$ cat src/rtl/ram_arb_pkg.sv
// Shared constants and types for the two-channel RAM port arbiter.
// Channel IDs double as the round-robin pointer encoding.
package ram_arb_pkg;

   localparam int AW_DEF   = 7;
   localparam int DW_DEF   = 8;
   localparam int READ_LAT = 3;

   localparam logic CH0 = 1'b0;
   localparam logic CH1 = 1'b1;

   typedef struct packed {
      logic valid;
      logic id;
   } tag_t;

endpackage

$ cat src/rtl/rr_arb2.sv
// Two-way round-robin arbiter: combinational grant, registered priority pointer.
// The pointer names the channel that wins the next contested cycle.
module rr_arb2
   import ram_arb_pkg::*;
(
   input  logic       clk,
   input  logic       rst,
   input  logic [1:0] req,
   output logic [1:0] gnt
);

   logic ptr;

   // A lone requester always wins; under contention the pointer decides.
   // Grants are held off while reset is asserted.
   always_comb begin
      gnt = 2'b00;
      if (!rst) begin
         if (req[0] && (!req[1] || ptr == CH0)) begin
            gnt[0] = 1'b1;
         end else if (req[1]) begin
            gnt[1] = 1'b1;
         end
      end
   end

   // After a grant, hand priority to the other channel; hold when idle.
   always_ff @(posedge clk or posedge rst) begin
      if (rst) begin
         ptr <= CH0;
      end else if (gnt[0]) begin
         ptr <= CH1;
      end else if (gnt[1]) begin
         ptr <= CH0;
      end
   end

endmodule

$ cat src/rtl/ram_port_arbiter.sv
// Shares one synchronous RAM port between two requesters: round-robin accept,
// registered command stage, and a tagged read-return pipeline.
module ram_port_arbiter
   import ram_arb_pkg::*;
#(
   parameter int AW = AW_DEF,
   parameter int DW = DW_DEF
) (
   input  logic          clk,
   input  logic          rst,
   input  logic          req0,
   input  logic          req1,
   input  logic          we0,
   input  logic          we1,
   input  logic [AW-1:0] addr0,
   input  logic [AW-1:0] addr1,
   input  logic [DW-1:0] wdata0,
   input  logic [DW-1:0] wdata1,
   output logic          gnt0,
   output logic          gnt1,
   output logic [DW-1:0] rdata0,
   output logic [DW-1:0] rdata1,
   output logic          rvalid0,
   output logic          rvalid1,
   output logic          mem_en,
   output logic          mem_we,
   output logic [AW-1:0] mem_addr,
   output logic [DW-1:0] mem_wdata,
   input  logic [DW-1:0] mem_rdata
);

   logic [1:0]    gnt;
   logic          any_gnt;
   logic          sel_we;
   logic [AW-1:0] sel_addr;
   logic [DW-1:0] sel_wdata;
   tag_t          tag1;
   tag_t          tag2;

   rr_arb2 u_arb (
      .clk (clk),
      .rst (rst),
      .req ({req1, req0}),
      .gnt (gnt)
   );

   assign gnt0      = gnt[0];
   assign gnt1      = gnt[1];
   assign any_gnt   = |gnt;
   assign sel_we    = gnt[1] ? we1    : we0;
   assign sel_addr  = gnt[1] ? addr1  : addr0;
   assign sel_wdata = gnt[1] ? wdata1 : wdata0;

   // Command stage: the accepted request goes to the RAM next cycle. The
   // address/data fields hold when idle so the port does not toggle needlessly.
   always_ff @(posedge clk or posedge rst) begin
      if (rst) begin
         mem_en    <= 1'b0;
         mem_we    <= 1'b0;
         mem_addr  <= '0;
         mem_wdata <= '0;
      end else begin
         mem_en <= any_gnt;
         if (any_gnt) begin
            mem_we    <= sel_we;
            mem_addr  <= sel_addr;
            mem_wdata <= sel_wdata;
         end
      end
   end

   // Tag pipeline: tag1 travels with the command, tag2 lines up with the
   // cycle in which the RAM drives mem_rdata. Writes carry an invalid tag.
   always_ff @(posedge clk or posedge rst) begin
      if (rst) begin
         tag1 <= '0;
         tag2 <= '0;
      end else begin
         tag1 <= '{valid: any_gnt & ~sel_we, id: (gnt[1] ? CH1 : CH0)};
         tag2 <= tag1;
      end
   end

   // Response demux: only the addressed channel updates its read data.
   always_ff @(posedge clk or posedge rst) begin
      if (rst) begin
         rdata0  <= '0;
         rdata1  <= '0;
         rvalid0 <= 1'b0;
         rvalid1 <= 1'b0;
      end else begin
         rvalid0 <= tag2.valid && (tag2.id == CH0);
         rvalid1 <= tag2.valid && (tag2.id == CH1);
         if (tag2.valid && tag2.id == CH0) begin
            rdata0 <= mem_rdata;
         end
         if (tag2.valid && tag2.id == CH1) begin
            rdata1 <= mem_rdata;
         end
      end
   end

endmodule

$ cat config.mk
export PLATFORM = asap7
export DESIGN_NAME = ram_port_arbiter
export DESIGN_NICKNAME = d
export VERILOG_FILES = /design/src/rtl/ram_arb_pkg.sv /design/src/rtl/rr_arb2.sv /design/src/rtl/ram_port_arbiter.sv
export SDC_FILE = /design/constraint.sdc
export NUM_CORES = 1
export LEC_CHECK = 0
export BUFFER_PORTS_ARGS = -buffer_cell BUFx2_ASAP7_75t_R
export CELL_PAD_IN_SITES_DETAIL_PLACEMENT = 1
export CELL_PAD_IN_SITES_GLOBAL_PLACEMENT = 2
export CORE_MARGIN = 1
export CORE_UTILIZATION = 33
export CORNER = WC
export DETAILED_ROUTE_END_ITERATION = 7
export PLACE_DENSITY = 0.79
export SETUP_SLACK_MARGIN = 30.0
export SLEW_MARGIN = 25
export SYNTH_ARGS = -nofsm -noshare
export SYNTH_HDL_FRONTEND = slang
export SYNTH_SLANG_ARGS = --single-unit
$ cat constraint.sdc
# times in ps, capacitances in fF
create_clock -name clk -period 540 [get_ports clk]
set_clock_uncertainty 5 [all_clocks]
set_input_delay 27 -clock clk [delete_from_list [all_inputs] [get_ports clk]]
set_output_delay 27 -clock clk [all_outputs]
set_load 5 [all_outputs]
=== Yosys cells after proc, flatten, opt, wreduce, memory -nomap -nowiden ===
Cells that the tools add are included.

* Multiplexer cells: 10
* Bitwise operators: 4
* Reduce and logical (&&, ||, !) cells: 7

{| class="wikitable"
|+ Operators by type and width
! operator !! count
|-
| two-way mux 8 bit || 1
|-
| two-way mux 1 bit || 7
|-
| two-way mux 7 bit || 1
|-
| logical AND 1 bit || 3
|-
| NOT 1 bit || 3
|-
| two-way mux 2 bit || 1
|-
| nonzero test 2 bit || 1
|-
| OR reduction 2 bit || 1
|-
| AND 1 bit || 1
|-
| logical NOT 1 bit || 1
|-
| logical OR 1 bit || 1
|}

* Register bits after elaboration: 40
* Input bits: 44
* Output and inout port bits: 37
* Word-level logic and storage cells: 34

=== Depth between registers and ports, before layout ===
Gate-level depths: netlist of the first run.

* Word-level depth: 8
* Gate-level depth with buffers: 4
* Gate-level depth less buffers: 3

=== Modules after synthesis ===
A second synthesis of the first run with hierarchy kept.

* Cell total of the unflattened synthesis: 203
* Area total of the unflattened synthesis: 28.868 µm²

{| class="wikitable"
|+ By module, submodules not included
! module !! instances !! cells each !! area an instance (µm²) !! seq. area each (µm²)
|-
| ram_port_arbiter || 1 || 192 || 27.615 || 14.784
|-
| rr_arb2 || 1 || 11 || 1.254 || 0.379
|}

=== Worst setup path before layout of the first run ===
Ideal clock, no wire load.

* Kind: input -> output
* Start: in rst
* End: out gnt0
* Arrival: 405.8 ps
* Data required time: 508.0 ps
* Path slack: 102.2 ps
* Stages on the path: 4
* Path buffers: 2
* Path through: BUFx3 > INVx1 > OA211x2 > BUFx2

* Word-level cells in the longest chain between the ends: 1

{| class="wikitable"
|+ RTL lines
! what !! line !! text
|-
| from (decl) || ram_port_arbiter.sv:10 || <nowiki>input logic rst,</nowiki>
|-
| two-way mux 2 bit || rr_arb2.sv:18 || <nowiki>if (!rst) begin</nowiki>
|-
| to (decl) || ram_port_arbiter.sv:19 || <nowiki>output logic gnt0,</nowiki>
|}

Every way passes these cells.

=== Worst setup path in the final report of the first run ===
* Start: reg u_arb.ptr
* End: out gnt1

* Word-level cells in the longest chain between the ends: 5

{| class="wikitable"
|+ RTL lines
! what !! line !! text
|-
| from (decl) || rr_arb2.sv:12 || <nowiki>logic ptr;</nowiki>
|-
| from (signal assigned) || rr_arb2.sv:30 || <nowiki>ptr <= CH0;</nowiki>
|-
| from (signal assigned) || rr_arb2.sv:32 || <nowiki>ptr <= CH1;</nowiki>
|-
| from (signal assigned) || rr_arb2.sv:34 || <nowiki>ptr <= CH0;</nowiki>
|-
| NOT 1 bit || rr_arb2.sv:19 || <nowiki>if (req[0] && (!req[1] || ptr == CH0)) begin</nowiki>
|-
| logical OR 1 bit || rr_arb2.sv:19 ||
|-
| logical AND 1 bit || rr_arb2.sv:19 ||
|-
| two-way mux 1 bit || rr_arb2.sv:19 ||
|-
| two-way mux 2 bit || rr_arb2.sv:18 ||
|-
| to (decl) || ram_port_arbiter.sv:20 || <nowiki>output logic gnt1,</nowiki>
|}

Every way passes these cells.

==> results of run 1 <==
[power groups by stage]
stage / registers [mW] / logic [mW] / clock network, mW
2_1_floorplan: 0.0834 / 0.0632 / 0
6_report: 0.0826 / 0.0847 / 0.0382
4_1_cts: 0.0827 / 0.0855 / 0.0394
3_3_place_gp: 0.0844 / 0.0833 / 0
5_1_grt: 0.0835 / 0.0889 / 0.0413
3_5_place_dp: 0.0846 / 0.0838 / 0
[cell type report]
| type | count | share of cell area |
|---|---|---|
| Tap cell | 68 | 0.0500 |
| Tie cell | 40 | 0.0441 |
| Inverter | 41 | 0.0467 |
| Sequential cell | 40 | 0.382 |
| Clock buffer | 7 | 0.0180 |
| Timing Repair Buffer | 96 | 0.176 |
| Multi-Input combinational cell | 91 | 0.283 |
[layout by cell type (no fill, tap or decap)]
master,netlist,final
BUFx2,5,101
DFFASRHQNx1,40,40
TIEHIx1,1,40
INVx1,38,37
OR3x1,32,32
OR4x1,16,16
OA221x2,16,16
OA21x2,16,16
INVx2,3,4
NOR2x2,2,2
OR2x2,2,2
BUFx8,0,2
AND2x4,1,1
NOR3x2,1,1
NOR2x1,1,1
OA211x2,1,1
AOI21x1,1,1
AND3x1,1,1
OAI21x1,1,1
[stage by stage]
step	util	area, um^2
after floorplan	-	31.3
after global placement	0.440	38.0
after detailed placement	0.440	38.0
after CTS	0.458	39.5
after global routing	0.460	39.7
final	0.460	39.7
[sequential cells by signal, indices dropped and copies added, names as in the netlist]
signal and count:
tag2 2, tag1 2, mem_wdata 8, rdata1 8, rdata0 8, u_arb.ptr 1, rvalid1 1, mem_addr 7
mem_en 1, mem_we 1, rvalid0 1
[metal layers]
layer  routed length (um)  share of wire
M7                      0              0
M4                     79           0.12
M2                    255           0.37
M3                    317           0.46
M5                     29          0.043
M6                      0              0
[worst paths after layout]
kind / start / end / slack [ps] / cells after the start
worst min-delay path: addr1[6] / mem_addr[6] / 8 / 3
worst max register to register: u_arb.ptr / mem_addr[4] / 191 / 3
worst max-delay path: u_arb.ptr / gnt1 / 90 / 3
min in group asynchronous: rst / mem_wdata[3] / 8 / 2
max in group asynchronous: rst / mem_we / 356 / 3
worst min register to register: tag1[1] / tag2[1] / 56 / 1
[worst reg2reg max path: cells and delay by family (launching register included)]
| kind | cells | stage delay (ps) |
|---|---|---|
| simple gates | 2 | 144 |
| compound gates | 1 | 55 |
| flops | 1 | 122 |
[logic make-up after synthesis]
group                  share of synthesized area
buffers and inverters                      0.107
other                                    0.00148
AND/OR/NAND/NOR                            0.186
AO/OA/AOI/OAI                              0.193
flip-flops                                 0.512
==> metrics, run 1 <==
Sw Pwr=0.0764 mW; M4 Use GR=0.0334; Synth cell types=22; synthesized instance count=186; most numerous cell in the Yosys netlist=DFFASRHQNx1; share of Yosys cell area claimed by the top area cell type=0.512; dpl ws=182 ps; RSZ-0062 raised after global routing=false; CTS root buf=BUFx2; max-slew violations=0; CP required=508 ps; synth cell count leaders=DFFASRHQNx1, INVx1, OR3x1; Skew-Pair Late Insertion Delay=78 ps; internal cell power=0.129 mW; post-layout min period=450 ps; Placeable Area=86.3 um^2; CP max FO=19; Vias/cell=5.86; Die Height=11.5 um; initial core utilization=0.343; Hold Path Class=input pin to register; Sw Ratio=0.372; remaining antenna violation count=0; FFs w/ async S/R, synth=1.00; largest net degree at the start of global routing=29; number of port buffers=80; share of layout cells above drive strength 1=0.463; fillers=602; Top delay family on crit path=simple AND/OR/NAND/NOR gates; # H-tree levels=2; CP arrival=418 ps; number of global-route vias before repair=2320; fin worst setup slack=89.6 ps; Mean Syn Cell Area=0.159 um^2; Worst Max-Slew Pin Slew=188 ps; routability cong.=0.520; First DRT Iteration DRCs=36; drt total wl=682 um; Flop pwr share=0.402; Site Rows=34; Clock transition at path regs=56 ps; setup bufs post-CTS=0; TritonCTS clock tree=done; Rel. slew slack=0.411; hpwl dp=501 um; drt drc=0; M2 usage=0.137; top post-synthesis cells by area=DFFASRHQNx1, OA221x2, OR3x1; area leader, netlist=DFFASRHQNx1; status=finished, final reports clean; register area=15.2 um^2; sequential share of the synthesized area=0.512; Top Usage Layer GRT=M2; Total GRT Usage=0.0646; synthesis-stage register bit count=40; die area=132 um^2; Yosys warning count=1; Overflow after GRT=0; Slowest-stage cell, CP=DFFASRHQNx1; ant diodes=0; Layout area overhead=34.1%; die width=11.5 um; Primary FF master, synth=DFFASRHQNx1; hold slack=7.62 ps; Comb pwr share=0.412; mapped cell area=29.6 um^2; clk sink count=40; Max Cap Viol=0; clock power share=0.186; Max VDD drop=1430 uV; dpl cells=362; Leak=331 nW; multi-input logic area=11.2 um^2; routed vias=2243; Total Power=0.206 mW; first-pass detailed-route iteration total=3; Critical Path Sink Type=primary output; Power Density=5180 nW/um^2; CP max stage delay=122 ps; Avg WL per Cell=1.78 um; maximum root-to-sink buffer count=2; layout net count=359; sum of buffers and inverters on the critical path=1; GR Layer Usage M3=0.125; Layout Cells excl Fill=383; total clock buffers created by CTS=5; # resized after CTS=0; Hold Vio Cnt, Final=0; Max Clk Rate=2220 MHz; cts hold-fix bufs=11; CP Class=register to primary output; setup_tns=0 ps; type of origin of the critical path=register; first-pass GRT wire length=1110 um; Ports=81; Final period util=0.834; Cell Chain, Critical Path=AND2x4 > NOR3x2 > BUFx2; # setup viols final=0
Power figures use the tool's default switching activity.
==> run 2, diff against run 1 <==
Clock period 540 ps to 438 ps, I/O delays scaled along.
==> run 2 against run 1 <==
Clock power increased by 17%; worst setup slack got worse by 27 ps; critical path depth unchanged; non-clock buffer count increased by 16; total power increased by 23%; critical path type unchanged; largest cell class unchanged; highest routed layer unchanged.
==> metrics, run 2 (synthesis results as in run 1) <==
layout net count=375 (was 359); CP max FO=17 (was 19); Clock transition at path regs=55 ps (was 56 ps); # H-tree levels=2 (unchanged); drt total wl=720 um (was 682 um); Setup crit start=u_arb.ptr (unchanged); CTS root buf=BUFx2 (unchanged); Rel. slew slack=0.430 (was 0.411); dpl ws=86.1 ps (was 182 ps); Site Rows=34 (unchanged); top sig layer=M5 (unchanged); Detail Route M3 WL=348 um (was 317 um); Worst Max-Slew Pin Slew=182 ps (was 188 ps); # setup viols final=0 (unchanged); routed vias=2326 (was 2243); maximum root-to-sink buffer count=2 (unchanged); RSZ-0062 raised after global routing=false (unchanged); die width=11.5 um (unchanged); CP arrival=348 ps (was 418 ps); biggest registers after layout=mem_wdata x8, rdata0 x8, rdata1 x8 (unchanged); Overflow after GRT=0 (unchanged); setup_tns=0 ps (unchanged); most common cell after layout, fill and taps aside=BUFx2 (unchanged); reg2reg start=u_arb.ptr (unchanged); Hold Vio Cnt, Final=0 (unchanged); Skew-Pair Late Insertion Delay=78 ps (about the same); first-pass GRT wire length=1150 um (was 1110 um); Vias/cell=5.82 (was 5.86); drt drc=0 (unchanged); max-slew violations=0 (unchanged); routability cong.=0.514 (was 0.520); wire length on M2=263 um (was 255 um); Layout area overhead=38.0% (was 34.1%); number of global-route vias before repair=2403 (was 2320); TritonCTS clock tree=done (unchanged); Max Clk Rate=2670 MHz; First DRT Iteration DRCs=37 (was 36); number of port buffers=80 (unchanged); Hold Path Class=input pin to register (unchanged); Ports=81 (unchanged); Placeable Area=86.3 um^2 (unchanged); CP Class=register to primary output (unchanged); total clock buffers created by CTS=5 (unchanged); die area=132 um^2 (unchanged); Min-Delay Startpoint=wdata1[0] (was addr1[6]); Total GRT Usage=0.0673 (was 0.0646); Power Density=6200 nW/um^2 (was 5180 nW/um^2); Final period util=0.856; type of origin of the critical path=register (unchanged); CP required=411 ps (was 508 ps); Avg WL per Cell=1.80 um (was 1.78 um); largest net degree at the start of global routing=29 (unchanged); post-layout min period=375 ps; fillers=595 (was 602); clk sink count=40 (unchanged); hpwl dp=509 um (was 501 um); fin worst setup slack=63.0 ps (was 89.6 ps); Max Cap Viol=0 (unchanged); WL M4=74 um (was 79 um); Critical Path Sink Type=primary output (unchanged); first-pass detailed-route iteration total=3 (unchanged); Die Height=11.5 um (unchanged); commonest cells after routing, fill and taps aside=BUFx2, DFFASRHQNx1, TIEHIx1 (unchanged); initial core utilization=0.343 (unchanged); remaining antenna violation count=0 (unchanged); Max VDD drop=1530 uV (was 1430 uV); Leak=347 nW (was 331 nW); status=finished, final reports clean (unchanged); ant diodes=0 (unchanged); final core occ=0.474 (was 0.460); share of layout cells above drive strength 1=0.491 (was 0.463)
## run 2: power by group
part	internal, mW	switching (mW)	leakage (nW)
clock	0.0186	0.0261	9.90
combinational	0.0434	0.0636	237
sequential	0.0957	0.00543	100
total	0.158	0.0952	347
## run 2: per-stage QoR
step | instances | total power, mW | cell area [um^2] | hold slack (ps)
after floorplan | 225 | 0.181 | 31.3 | 35.7
after global placement | 363 | 0.207 | 38.0 | 62.6
after detailed placement | 363 | 0.208 | 38.0 | 63.7
after CTS | 390 | 0.255 | 40.1 | 0.456
after global routing | 400 | 0.263 | 40.9 | 0.0293
final | 400 | 0.253 | 40.9 | 5.74
## run 2: critical path: stages, from the launching register on
cell and delay (ps):
DFFASRHQNx1 123, AND2x4 63, NOR3x2 30, BUFx2 51
## run 2: final timing paths
path	slack, ps	to	depth (start not counted)
setup / recovery	63	gnt1	3
hold / removal	6	mem_wdata[0]	3
setup reg to reg	65	tag1[1]	5
hold reg to reg	56	tag2[0]	1
max in group asynchronous	241	u_arb.ptr	4
min in group asynchronous	10	rdata1[2]	3
## run 2: cell type report
cell class / instances / area (um^2) / share of cell area
Tie cell: 40 / 1.75 / 0.0428
Inverter: 41 / 1.85 / 0.0453
Tap cell: 68 / 1.98 / 0.0485
Sequential cell: 40 / 15.2 / 0.371
Clock buffer: 8 / 0.685 / 0.0168
Multi-Input combinational cell: 91 / 11.2 / 0.275
Timing Repair Buffer: 112 / 8.19 / 0.201
## run 2: per-layer routing
metal  track usage  vias up
M6               0        0
M2           0.137     1270
M4          0.0379       39
M1               -      885
M5          0.0236        0
M7               0        -
M3           0.132      132
## run 2: timing repair
action | in CTS | in global routing
hold buffers | 18 | 10
gates resized for setup | 0 | 1
setup buffers | 1 | 0
endpoints found under the setup margin | 1 | 3
hold endpoints to repair | 33 | 10
==> run 3, diff against run 2 <==
Settings changed: ABC_AREA from default to 1.
==> run 3 against run 2 <==
Flip-flop and latch count unchanged; sequential power about the same; non-clock buffer count increased by 36; cell area increased by 18%; worst hold slack worse by 0.062 ps; highest routed layer unchanged; largest cell class unchanged; global-route usage decreased by 0.90 points; critical path depth increased by 5; wire length shrank 9.6%.
==> metrics, run 3 <==
Max Cap Viol=0 (unchanged); hold endpoint=mem_en (was mem_wdata[0]); Ports=81 (unchanged); share of Yosys cell area claimed by the top area cell type=0.450 (was 0.512); post-layout min period=389 ps (was 375 ps); drt total wl=651 um (was 720 um); top post-synthesis cells by area=DFFASRHQNx1, OAI21x1, INVx1 (was DFFASRHQNx1, OA221x2, OR3x1); Compound-Gate Fraction of Synth Area=0.165 (was 0.193); share of layout cells above drive strength 1=0.443 (was 0.491); Rel. slew slack=0.543 (was 0.430); RSZ-0062 raised after global routing=false (unchanged); reg2reg start=u_arb.ptr (unchanged); total clock buffers created by CTS=5 (unchanged); # H-tree levels=2 (unchanged); Layout area overhead=43.5% (was 38.0%); sequential share of the synthesized area=0.450 (was 0.512); Reg2Reg Setup Slack=49 ps (was 65 ps); Final period util=0.889 (was 0.856); Clock transition at path regs=56 ps (was 55 ps); Detail Route M3 WL=298 um (was 348 um); # setup viols final=0 (unchanged); most numerous cell in the Yosys netlist=INVx1 (was DFFASRHQNx1); Worst Max-Slew Pin Slew=146 ps (was 182 ps); Leak=430 nW (was 347 nW); Primary FF master, synth=DFFASRHQNx1 (unchanged); Site Rows=37 (was 34); routed vias=2410 (was 2326); mapped cell area=33.7 um^2 (was 29.6 um^2); setup_tns=0 ps (unchanged); area share of fa/ha/maj cells after synthesis=0 (unchanged); Avg WL per Cell=1.28 um (was 1.80 um); hpwl dp=517 um (was 509 um); remaining antenna violation count=0 (unchanged); Yosys warning count=1 (unchanged); largest family of logic cells by synthesized area=simple AND/OR/NAND/NOR gates (was compound AO/OA/AOI/OAI gates); most common cell after layout, fill and taps aside=BUFx2 (unchanged); First DRT Iteration DRCs=18 (was 37); first-pass detailed-route iteration total=2 (was 3); WL M4=51 um (was 74 um); Mean Syn Cell Area=0.136 um^2 (was 0.159 um^2); Hold Path Depth=4 (was 3); synth cell count leaders=INVx1, DFFASRHQNx1, OAI21x1, NOR2x1, NAND2x1 (was DFFASRHQNx1, INVx1, OR3x1); die width=12.1 um (was 11.5 um); Critical Path Sink Type=register (was primary output); Die Height=12.1 um (was 11.5 um); worst reg-to-reg path cell count=8 (was 5); Post-DP Area=43.2 um^2 (was 38.0 um^2); area leader, netlist=DFFASRHQNx1 (unchanged); first-pass GRT wire length=1160 um (was 1150 um); Overflow after GRT=0 (unchanged); synthesis-stage register bit count=40 (unchanged); biggest registers after layout=mem_wdata x8, rdata0 x8, rdata1 x8 (unchanged); maximum root-to-sink buffer count=2 (unchanged); synthesized instance count=248 (was 186); XOR/XNOR Fraction of Synth Area=0 (unchanged); Power Density=5410 nW/um^2 (was 6200 nW/um^2); CP arrival=429 ps (was 348 ps); die area=147 um^2 (was 132 um^2); final core occ=0.482 (was 0.474); Synth cell types=17 (was 22); clk sink count=40 (unchanged); Min-Delay Startpoint=req1 (was wdata1[0]); dpl cells=441 (was 363); Total Power=0.262 mW (was 0.253 mW); layout net count=476 (was 375); dpl ws=41.3 ps (was 86.1 ps); status=finished, final reports clean (unchanged); FFs w/ async S/R, synth=1.00 (unchanged); Total GRT Usage=0.0583 (was 0.0673); initial core utilization=0.336 (was 0.343); fin worst setup slack=48.7 ps (was 63.0 ps); post-route cell area=48.4 um^2 (was 40.9 um^2); CP max FO=7 (was 17); max-slew violations=0 (unchanged); TritonCTS clock tree=done (unchanged); Hold Path Class=input pin to register (unchanged); drt drc=0 (unchanged); Skew-Pair Late Insertion Delay=79 ps (was 78 ps); Hold Vio Cnt, Final=0 (unchanged); type of origin of the critical path=register (unchanged); commonest cells after routing, fill and taps aside=BUFx2, INVx1, DFFASRHQNx1, TIEHIx1, OAI21x1 (was BUFx2, DFFASRHQNx1, TIEHIx1); CP Class=register to register (was register to primary output); number of port buffers=80 (unchanged); Max VDD drop=1880 uV (was 1530 uV); largest net degree at the start of global routing=23 (was 29); ant diodes=0 (unchanged); Crit Reg-Reg Endpoint=mem_wdata[1] (was tag1[1]); routability cong.=0.516 (was 0.514); Max Clk Rate=2570 MHz (was 2670 MHz); hold slack=5.68 ps (was 5.74 ps); wire length on M2=268 um (was 263 um); Placeable Area=100 um^2 (was 86.3 um^2); simple-gate portion of the synthesized area=0.239 (was 0.186); Vias/cell=4.75 (was 5.82); Layout Cells excl Fill=507 (was 400); CP required=478 ps (was 411 ps); CTS root buf=BUFx2 (unchanged); number of global-route vias before repair=2603 (was 2403)
==> run 3: cell type report <==
class / count / area, um^2
inverters: 76 / 3.63
well taps: 74 / 2.16
tie cells: 40 / 1.75
repair buffers: 148 / 11.4
flip-flops and latches: 40 / 15.2
fillers: 746 / 52.0
multi-input cells: 121 / 13.6
clock buffers: 8 / 0.685
==> run 3: where the power goes <==
| part | switching (mW) | total (mW) | internal, mW |
|---|---|---|---|
| Sequential | 0.00949 | 0.0983 | 0.0887 |
| Combinational | 0.0711 | 0.119 | 0.0478 |
| Clock | 0.0254 | 0.0440 | 0.0186 |
| Total | 0.106 | 0.262 | 0.155 |
==> run 3: how the worst max path moves through the flow <==
stage | startpoint | to | slack (ps) | depth (start not counted)
2_1_floorplan | rst | u_arb.ptr | 32 | 4
3_3_place_gp | u_arb.ptr | mem_we | 52 | 6
3_5_place_dp | u_arb.ptr | mem_we | 41 | 6
4_1_cts | u_arb.ptr | mem_wdata[4] | 39 | 7
5_1_grt | u_arb.ptr | gnt0 | 32 | 5
6_report | u_arb.ptr | mem_wdata[1] | 49 | 8
==> run 3: layer usage <==
metal | global-route usage | part of all wire | vias to the layer above
M7 | 0 | 0 | -
M6 | 0 | 0 | 0
M5 | 0.0235 | 0.049 | 0
M4 | 0.0254 | 0.078 | 30
M3 | 0.111 | 0.46 | 101
M2 | 0.128 | 0.41 | 1228
M1 | - | - | 1051
==> run 3: cells by family (layout without fill, tap and decap cells) <==
| logic type | count (synthesis) | count (layout) |
|---|---|---|
| buf+inv | 86 | 232 |
| simple gates | 69 | 69 |
| compound gates | 52 | 52 |
| flops | 40 | 40 |
| other cells | 1 | 40 |
==> run 3: critical path, cell delays in order (launching register included) <==
cell and delay (ps):
DFFASRHQNx1 110, INVx1 30, AOI21x1 33, BUFx4f 46
BUFx4f 39, OAI21x1 22, NAND2x1 19, BUFx2 32
OAI21x1 16
==> run 3: timing repair <==
item	4_1_cts	5_1_grt
gates cloned	0	0
hold endpoints to repair	55	0
endpoints found under the setup margin	1	5
setup buffers	1	0
hold buffers	55	0
gates resized for setup	7	1
